**src/rtl/demux_pkg.sv**
```systemverilog
// Shared definitions for the 1-to-4 stream demultiplexer: channel count,
// select width, FSM state encoding and the select-to-index helper.
package demux_pkg;

  localparam int NUM_CH = 4;
  localparam int SEL_W  = 2;

  localparam logic ST_IDLE   = 1'b0;
  localparam logic ST_LOCKED = 1'b1;

  typedef enum logic {
    S_IDLE   = ST_IDLE,
    S_LOCKED = ST_LOCKED
  } state_e;

  // {a,b} maps straight onto the channel number, matching the 4:1 mux.
  function automatic logic [SEL_W-1:0] sel_idx(input logic a, input logic b);
    return {a, b};
  endfunction

endpackage

```
**src/rtl/demux_slot.sv**
```systemverilog
// One-entry output register for a single demux channel. A filled entry holds
// its data/last stable until the downstream side takes it; a fill arriving in
// the same cycle as a drain replaces the entry and keeps valid asserted.
module demux_slot
  import demux_pkg::*;
#(
  parameter int DATA_W = 8
) (
  input  logic              clk,
  input  logic              rst_n,
  input  logic              fill,
  input  logic [DATA_W-1:0] fill_data,
  input  logic              fill_last,
  input  logic              drain_ready,
  output logic              valid,
  output logic [DATA_W-1:0] data,
  output logic              last
);

  logic              valid_q, valid_d;
  logic [DATA_W-1:0] data_q, data_d;
  logic              last_q, last_d;

  // Next-state: drain clears valid, fill (taking priority) loads a new beat.
  always_comb begin
    valid_d = valid_q;
    data_d  = data_q;
    last_d  = last_q;
    if (valid_q && drain_ready) begin
      valid_d = 1'b0;
    end
    if (fill) begin
      valid_d = 1'b1;
      data_d  = fill_data;
      last_d  = fill_last;
    end
  end

  // Entry registers, cleared by the asynchronous reset.
  always_ff @(posedge clk or negedge rst_n) begin
    if (!rst_n) begin
      valid_q <= 1'b0;
      data_q  <= '0;
      last_q  <= 1'b0;
    end else begin
      valid_q <= valid_d;
      data_q  <= data_d;
      last_q  <= last_d;
    end
  end

  assign valid = valid_q;
  assign data  = data_q;
  assign last  = last_q;

endmodule

```
**src/rtl/demux1to4_stream.sv**
```systemverilog
// Packet-aware 1-to-4 stream demultiplexer. The select {a,b} is sampled on the
// first beat of a packet and held until the last beat; each channel owns a
// one-entry output register with its own valid/ready handshake.
// Optional feature: define DEMUX_SEL_CHK_EN to build a sticky sel_err flag
// that fires when {a,b} changes on an accepted beat inside a locked packet.
module demux1to4_stream
  import demux_pkg::*;
#(
  parameter int DATA_W = 8
) (
  input  logic                     clk,
  input  logic                     rst_n,
  input  logic [DATA_W-1:0]        in_data,
  input  logic                     in_a,
  input  logic                     in_b,
  input  logic                     in_last,
  input  logic                     in_valid,
  output logic                     in_ready,
  output logic [NUM_CH*DATA_W-1:0] out_data,
  output logic [NUM_CH-1:0]        out_last,
  output logic [NUM_CH-1:0]        out_valid,
  input  logic [NUM_CH-1:0]        out_ready,
  output logic                     sel_err
);

  state_e             state_q, state_d;
  logic [SEL_W-1:0]   lock_q, lock_d;
  logic [SEL_W-1:0]   in_sel;
  logic [SEL_W-1:0]   ch;
  logic               accept;
  logic [NUM_CH-1:0]  fill;

  // Route: pick the live select when idle, the locked one mid-packet, and
  // offer the beat only if that channel's slot is free or draining now.
  always_comb begin
    in_sel   = sel_idx(in_a, in_b);
    ch       = (state_q == S_IDLE) ? in_sel : lock_q;
    in_ready = ~out_valid[ch] | out_ready[ch];
    accept   = in_valid & in_ready;
    fill     = '0;
    fill[ch] = accept;
  end

  // Packet FSM next-state: lock the select on a non-final first beat,
  // release it when the last beat is accepted.
  always_comb begin
    state_d = state_q;
    lock_d  = lock_q;
    case (state_q)
      S_IDLE: begin
        if (accept && !in_last) begin
          state_d = S_LOCKED;
          lock_d  = in_sel;
        end
      end
      S_LOCKED: begin
        if (accept && in_last) begin
          state_d = S_IDLE;
        end
      end
      default: state_d = S_IDLE;
    endcase
  end

  // FSM and select-lock registers.
  always_ff @(posedge clk or negedge rst_n) begin
    if (!rst_n) begin
      state_q <= S_IDLE;
      lock_q  <= '0;
    end else begin
      state_q <= state_d;
      lock_q  <= lock_d;
    end
  end

  for (genvar k = 0; k < NUM_CH; k++) begin : g_slot
    demux_slot #(
      .DATA_W (DATA_W)
    ) u_slot (
      .clk         (clk),
      .rst_n       (rst_n),
      .fill        (fill[k]),
      .fill_data   (in_data),
      .fill_last   (in_last),
      .drain_ready (out_ready[k]),
      .valid       (out_valid[k]),
      .data        (out_data[k*DATA_W +: DATA_W]),
      .last        (out_last[k])
    );
  end

`ifdef DEMUX_SEL_CHK_EN
  logic sel_err_q, sel_err_d;

  // Sticky flag: any accepted mid-packet beat whose select disagrees with the lock.
  always_comb begin
    sel_err_d = sel_err_q;
    if (accept && (state_q == S_LOCKED) && (in_sel != lock_q)) begin
      sel_err_d = 1'b1;
    end
  end

  // Error flag register, only cleared by reset.
  always_ff @(posedge clk or negedge rst_n) begin
    if (!rst_n) begin
      sel_err_q <= 1'b0;
    end else begin
      sel_err_q <= sel_err_d;
    end
  end

  assign sel_err = sel_err_q;
`else
  assign sel_err = 1'b0;
`endif

endmodule

```
**config.mk**
```make
export PLATFORM = ihp-sg13g2
export DESIGN_NAME = demux1to4_stream
export DESIGN_NICKNAME = d
export VERILOG_FILES = /design/src/rtl/demux_pkg.sv /design/src/rtl/demux_slot.sv /design/src/rtl/demux1to4_stream.sv
export SDC_FILE = /design/constraint.sdc
export NUM_CORES = 1
export LEC_CHECK = 0
export ABC_AREA = 1
export CELL_PAD_IN_SITES_DETAIL_PLACEMENT = 2
export CELL_PAD_IN_SITES_GLOBAL_PLACEMENT = 2
export CORE_MARGIN = 35
export CORE_UTILIZATION = 41
export CTS_CLUSTER_DIAMETER = 40
export DETAILED_ROUTE_END_ITERATION = 6
export DONT_BUFFER_PORTS = 1
export HOLD_SLACK_MARGIN = 0.08
export PLACE_DENSITY = 0.86
export SYNTH_ARGS = -nofsm -noshare
export SYNTH_HDL_FRONTEND = slang
export SYNTH_HIERARCHICAL = 1
export SYNTH_SLANG_ARGS = --single-unit
export TNS_END_PERCENT = 50
```
**constraint.sdc**
```tcl
create_clock -name clk -period 1.45 [get_ports clk]
set_clock_uncertainty 0.05 [all_clocks]
set_input_delay 0.145 -clock clk [delete_from_list [all_inputs] [get_ports clk]]
set_output_delay 0.145 -clock clk [all_outputs]
set_load 0.01 [all_outputs]
```
==> results of run 1 <==
[worst max-delay path, stage by stage (launching register included)]
cell      delay (ns)
dfrbpq_2        0.24
inv_8           0.05
nand2_2         0.04
nand2_2         0.10
nand2_2         0.07
nor2b_1         0.05
nor2_2          0.07
nand2_2         0.06
a21oi_2         0.10
inv_4           0.05
nor2_2          0.06
buf_8           0.10
buf_2           0.11
nand2_1         0.08
nand2_2         0.04
[flip-flops by register name, indices dropped and copies added (netlist names)]
name	cells
state_q	1
g_slot.u_slot/data	32
g_slot.u_slot/valid	4
g_slot.u_slot/last	4
lock_q	2
[worst min-delay path by stage]
| stage | from | depth (start not counted) | endpoint | slack (ns) |
|---|---|---|---|---|
| detailed placement | in_data[4] | 2 | g_slot[2].u_slot/data[4]$_DFFE_PN0P_ | 0.21 |
| global placement | in_data[4] | 2 | g_slot[2].u_slot/data[4]$_DFFE_PN0P_ | 0.21 |
| CTS | rst_n | 0 | g_slot[2].u_slot/data[3]$_DFFE_PN0P_ | -0.02 |
| floorplan | rst_n | 0 | g_slot[0].u_slot/data[0]$_DFFE_PN0P_ | 0.19 |
| finish | in_valid | 7 | g_slot[2].u_slot/valid$_DFFE_PN0P_ | 0.23 |
| global route | in_valid | 7 | g_slot[0].u_slot/valid$_DFFE_PN0P_ | 0.22 |
[kinds of logic (layout without fill, tap and decap cells)]
logic type,after synthesis,count (layout)
simple gates,159,159
other cells,1,1
compound gates,2,2
buf+inv,21,64
flops,43,43
[synth_stat cells]
cell       n
nand2_2   85
nand2_1   56
dfrbpq_1  43
inv_1     10
nor2_1     5
buf_16     4
inv_16     4
nand3_1    4
nand4_1    3
nor2b_1    3
nor2_2     2
a21oi_2    1
buf_1      1
inv_2      1
inv_8      1
nor2b_2    1
o21ai_1    1
tielo      1
[what timing repair did]
action / CTS / global route
hold buffers: 16 / 2
setup buffers: 0 / 3
endpoints found under the setup margin: 25 / 29
pin swaps: 0 / 1
resized for setup: 3 / 10
hold endpoints to repair: 86 / 43
[through the flow]
| step | util [%] | total power, W | worst slack [ns] |
|---|---|---|---|
| 3_3_place_gp | 43.1 | 0.00368 | 0.0537 |
| 2_1_floorplan | - | 0.00343 | 0.162 |
| 5_1_grt | 49.0 | 0.00455 | -0.0165 |
| 3_5_place_dp | 43.1 | 0.00375 | -0.0458 |
| 6_report | 49.0 | 0.00430 | 0.0537 |
| 4_1_cts | 47.7 | 0.00431 | 0.0243 |
[area by class of cell]
type | count | area, sq um | share of cell area [%]
clock buffer | 9 | 131 | 2.85
tie | 1 | 7.26 | 0.158
inverter | 16 | 221 | 4.83
timing repair buffer | 34 | 537 | 11.7
clock inverter | 5 | 27.2 | 0.594
multi-input combinational | 161 | 1550 | 33.8
sequential | 43 | 2110 | 46.0
[per-layer routing]
layer | vias to the layer above | routed length (microns)
Metal3 | 4 | 4140
Metal2 | 706 | 5250
Metal1 | 808 | -
Metal4 | 0 | 19
Metal5 | - | 0
[where the power goes]
| part | internal [W] | total [W] | switching (W) |
|---|---|---|---|
| clock | 0.000238 | 0.000513 | 0.000274 |
| combinational | 0.000463 | 0.00101 | 0.000542 |
| sequential | 0.00233 | 0.00278 | 0.000448 |
==> run_results.csv, run 1 <==
group,metric,value,unit
clocking,cts_tree,"done",
logic_synthesis,avgSynthCellArea,17.9,sq um
pwr,power_density,938,mW/mm^2
sta,fin_crit,1.40,ns
clocking,cts_max_path_buffers,2,
detailed_routing,drtIter0Drc,50,
logic_synthesis,synth_comb_area_leader,"simple AND/OR/NAND/NOR gates",
critical_path,reg2reg_from,"state_q$_DFF_PN0_",
detailed_routing,num_vias,1518,
global_route,grt_max_degree,44,
detailed_routing,vias_per_cell,5.64,
global_route,grt_most_used_layer,"Metal2",
run_status,violations,"max-fanout violations",
critical_path,worstPathMaxFanout,8,
run,drv_cap,0,
logic_synthesis,ys_ff_latch,43,
sta,finalSetupViolations,0,
global_route,grt-ovfl-total,0,
detailed_routing,drt-pass1-iter-count,4,
clocking,cts.sinks,43,
logic_synthesis,netlist.area_leader.share,52.1,%
global_route,grt_first_pass_wirelength,13500,microns
cells_and_area,n_antenna_cell,0,
global_route,use_metal2,11.1,%
critical_path,crit_end,"g_slot[3].u_slot/data[7]$_DFFE_PN0P_",
run_status,status,"finished with violations",
die,boundaryPins,60,
logic_synthesis,ys_top_cells_by_area,"dfrbpq_1, nand2_2, nand2_1",
detailed_routing,wirelength,9410,microns
critical_path,required,1.52,ns
die,n_tap_cell,0,
place,dp_cells,234,
place,placed_area,0.00403,sq mm
sta,fin_crit_sh,96.3,%
global_route,grt_pass1_vias,1678,
hold_path,hold_path_class,"in2reg",
sta,fmax,716,MHz
cells_and_area,num-nets-final,284,
pwr,leakage,329,nW
cells_and_area,final_cells,269,
critical_path,startpoint,"state_q$_DFF_PN0_",
cells_and_area,area_growth,13.4,%
logic_synthesis,syn_inst,226,
clocking,clkSlewWorstSetupHoldPaths,0.05,ns
die,die_w,169,microns
global_route,use_metal4,0,%
cells_and_area,nFillCells,569,
logic_synthesis,synth.distinct_cells,18,
global_route,use_metal3,7.11,%
detailed_routing,drc,0,
logic_synthesis,yosys_warnings,7,
critical_path,start_kind,"register",
critical_path,path_class,"reg2reg",
logic_synthesis,synth_xor_xnor_area_share,0,%
sta,tns,0,ns
clocking,clock-root-buffer,"buf_4",
detailed_routing,routedWlPerCell,35.0,microns
sta,drv_fanout,1,
critical_path,arrival,1.46,ns
logic_synthesis,synth_top_cell_by_area,"dfrbpq_1",
sta,slew_headroom,94.4,%
sta,hold_viol_final,0,
detailed_routing,antenna_left,0,
critical_path,cp-end-kind,"register",
die,die_y,169,microns
global_route,grt_usage,4.45,%
clocking,h-tree-depth,3,
die,coreArea,0.00934,sq mm
critical_path,worst-r2r-setup-slack,0.05,ns
place,place_hpwl,7270,microns
die,std_cell_rows,25,
sta,worst_hold_slack,0.234,ns
critical_path,rr_worst_depth,14,
critical_path,r2r_end,"g_slot[3].u_slot/data[7]$_DFFE_PN0P_",
place,gp_congestion,0.522,
logic_synthesis,synth-simple-area-share,37.1,%
pwr,ir_drop,8.66,mV
clocking,insertion_delay,0.23,ns
cells_and_area,final_cell_mix,"nand2_2, nand2_1, dfrbpq_1",
logic_synthesis,synth_fp_nets,244,
logic_synthesis,yosysSeqAreaShare,52.1,%
die,die_area,0.0287,sq mm
global_route,antenna_found_initial,0,
logic_synthesis,syn-cell-area,0.00404,sq mm
logic_synthesis,synth_compound_area_share,0.583,%
sta,drv_slew,0,
clocking,cts_made_buffers,9,
cells_and_area,final_common_cell,"nand2_2",
cells_and_area,drive_above_1_share,46.5,%
place,numPortBuffers,0,
logic_synthesis,synthMuxAreaShare,0,%
sta,tightestPinTransition,0.139,ns
cells_and_area,final_cell_area,0.00458,sq mm
die,start_util,43.3,%
No activity file was read; power rests on OpenSTA's default activity.
==> run 2, diff against run 1 <==
--- a/config.mk
+++ b/config.mk
@@ -9,12 +9,12 @@
 export CELL_PAD_IN_SITES_DETAIL_PLACEMENT = 2
 export CELL_PAD_IN_SITES_GLOBAL_PLACEMENT = 2
 export CORE_MARGIN = 35
-export CORE_UTILIZATION = 41
+export CORE_UTILIZATION = 37
 export CTS_CLUSTER_DIAMETER = 40
 export DETAILED_ROUTE_END_ITERATION = 6
 export DONT_BUFFER_PORTS = 1
 export HOLD_SLACK_MARGIN = 0.08
-export PLACE_DENSITY = 0.86
+export PLACE_DENSITY = 0.82
 export SYNTH_ARGS = -nofsm -noshare
 export SYNTH_HDL_FRONTEND = slang
 export SYNTH_HIERARCHICAL = 1
==> constraint.sdc (replaced) <==
create_clock -name clk -period 1.2 [get_ports clk]
set_clock_uncertainty 0.05 [all_clocks]
set_input_delay 0.12 -clock clk [delete_from_list [all_inputs] [get_ports clk]]
set_output_delay 0.12 -clock clk [all_outputs]
set_load 0.01 [all_outputs]
==> run 2 against run 1 <==
The run ends with max-fanout violations, negative setup slack unresolved. Global-route usage shrank 0.068 points. Sequential cell count unchanged. Clock-buffer cell count increased by 2. Critical endpoint is now g_slot[0].u_slot/data[2]$_DFFE_PN0P_. Worst setup slack lost 0.22 ns. Die area increased by 6.3%. Cell count up 17%. Largest power group unchanged. Maximum frequency increased by 2.1%. First-iteration DRC count up 56%. Sequential share of layout area decreased by 7.0 points. Critical path depth decreased by 1. Non-clock buffer count rose by 43.
==> run_results.csv, run 2 (synthesis results as in run 1) <==
group,metric,value,unit
pwr,power_density,1060,mW/mm^2
clocking,cts_max_path_buffers,2,
clocking,insertion_delay,0.24,ns
sta,fin_crit_sh,114,%
die,die_y,175,microns
global_route,antenna_found_initial,0,
detailed_routing,antenna_left,0,
critical_path,crit_slowest_cell,"dfrbpq_2",
sta,slew_headroom,92.9,%
cells_and_area,drive_above_1_share,53.2,%
sta,rsz0062_at_grt,"true",
detailed_routing,vias_per_cell,5.34,
global_route,grt_max_degree,44,
global_route,grt_usage,4.38,%
global_route,grt_pass1_vias,1804,
sta,tns,-5.08,ns
clocking,cts_tree,"done",
clocking,h-tree-depth,3,
detailed_routing,routedWlPerCell,32.5,microns
die,boundaryPins,60,
run,drv_cap,0,
sta,fin_crit,1.37,ns
cells_and_area,area_growth,33.9,%
detailed_routing,num_vias,1676,
detailed_routing,drtIter0Drc,78,
sta,fmax,731,MHz
critical_path,cpPeakStageDelay,0.24,ns
critical_path,path_buf_inv,3,
die,coreArea,0.0102,sq mm
clocking,clkSlewWorstSetupHoldPaths,0.05,ns
cells_and_area,final_cells,314,
critical_path,cp.depth,13,
place,dp_slack,-0.149,ns
cells_and_area,final_cell_mix,"nand2_2, dfrbpq_1, nand2_1, buf_1",
clocking,clock-root-buffer,"buf_4",
sta,drv_slew,0,
critical_path,start_kind,"register",
critical_path,crit_top_cell,"nand2_2",
critical_path,path_class,"reg2reg",
die,start_util,39.5,%
die,die_w,175,microns
die,std_cell_rows,26,
critical_path,cp-end-kind,"register",
detailed_routing,wirelength,10200,microns
global_route,grt_first_pass_wirelength,14300,microns
cells_and_area,n_antenna_cell,0,
detailed_routing,drt-pass1-iter-count,4,
place,place_hpwl,7580,microns
detailed_routing,drc,0,
pwr,leakage,349,nW
pwr,ir_drop,6.99,mV
die,n_tap_cell,0,
run_status,violations,"max-fanout violations, negative setup slack",
sta,finalSetupViolations,43,
critical_path,worstPathMaxFanout,7,
cells_and_area,nFillCells,608,
critical_path,rr_worst_depth,13,
hold_path,hold_depth,5,
global_route,grt-ovfl-total,0,
die,die_area,0.0305,sq mm
place,dp_cells,262,
sta,hold_viol_final,0,
clocking,cts.sinks,43,
critical_path,required,1.27,ns
hold_path,hold_path_class,"in2reg",
cells_and_area,final_common_cell,"nand2_2",
cells_and_area,num-nets-final,327,
cells_and_area,largest_reg_flops,32,
critical_path,path_delay_family,"simple AND/OR/NAND/NOR gates",
critical_path,worstPathCellList,"nand2_1 -> nand2_2 -> nand2_2 -> nor2b_1 -> nor2_2 -> nand2_2 -> a21oi_2 -> inv_4 -> nor2_2 -> buf_8 -> buf_2 -> nand2_1 -> nand2_2",
sta,drv_fanout,1,
sta,tightestPinTransition,0.179,ns
run_status,status,"finished with violations",
critical_path,arrival,1.44,ns
critical_path,worst-r2r-setup-slack,-0.17,ns
sta,worst_hold_slack,0.135,ns
place,numPortBuffers,0,
place,gp_congestion,0.537,
sta,final.setup.worst_slack,-0.168,ns
clocking,cts_made_buffers,9,
[run 2: cell count changes in the layout (fill, tap and decap cells not counted), sizes merged]
cell	before	now
buf	26	71
[run 2: timing repair]
item                       4_1_cts  5_1_grt
setup endpoints to repair       43       44
gates resized for setup         35       24
hold endpoints to repair        86       51
hold buffers                    14        4
pin swaps                       15        4
gates cloned                     0        0
setup buffers                   11        7
[run 2: final cells by class]
cell class	count	area [sq um]	area share [%]
clock buffers	11	145	2.68
clock inverters	5	27.2	0.503
inverters	16	221	4.09
multi-input cells	161	1630	30.1
flip-flops and latches	43	2110	39.0
tie cells	1	7.26	0.134
repair buffers	77	1270	23.5
[run 2: stage by stage]
stage / util [%] / area, sq um / total power, W
2_1_floorplan: - / 4060 / 0.00415
3_3_place_gp: 43.1 / 4420 / 0.00470
3_5_place_dp: 43.1 / 4420 / 0.00477
4_1_cts: 49.9 / 5110 / 0.00564
5_1_grt: 52.9 / 5410 / 0.00603
6_report: 52.9 / 5410 / 0.00572
[run 2: where the power goes]
group          internal, W  switching, W
Clock             0.000307      0.000356
Combinational     0.000918      0.000797
Sequential         0.00282      0.000519
[run 2: worst paths after layout]
path                                                       from                                   end
max in group asynchronous                                 rst_n                 lock_q[1]$_DFFE_PN0P_
max reg2reg                                   state_q$_DFF_PN0_  g_slot[0].u_slot/data[2]$_DFFE_PN0P_
min reg2reg                g_slot[2].u_slot/data[7]$_DFFE_PN0P_  g_slot[2].u_slot/data[7]$_DFFE_PN0P_
min                                                    in_valid                 lock_q[0]$_DFFE_PN0P_
min in group asynchronous                                 rst_n  g_slot[3].u_slot/data[6]$_DFFE_PN0P_
max                                           state_q$_DFF_PN0_  g_slot[0].u_slot/data[2]$_DFFE_PN0P_
[run 2: worst register-to-register path, stage by stage, from the launching register on]
cell      delay, ns
dfrbpq_2       0.24
nand2_1        0.08
nand2_2        0.10
nand2_2        0.06
nor2b_1        0.04
nor2_2         0.06
nand2_2        0.06
a21oi_2        0.10
inv_4          0.06
nor2_2         0.09
buf_8          0.12
buf_2          0.09
nand2_1        0.06
nand2_2        0.04
[run 2: per-layer routing]
layer	vias up	track usage (%)	routed length [microns]
Metal5	-	0	0
Metal4	0	0	18
Metal3	2	7.01	4450
Metal2	774	10.9	5750
Metal1	900	-	-
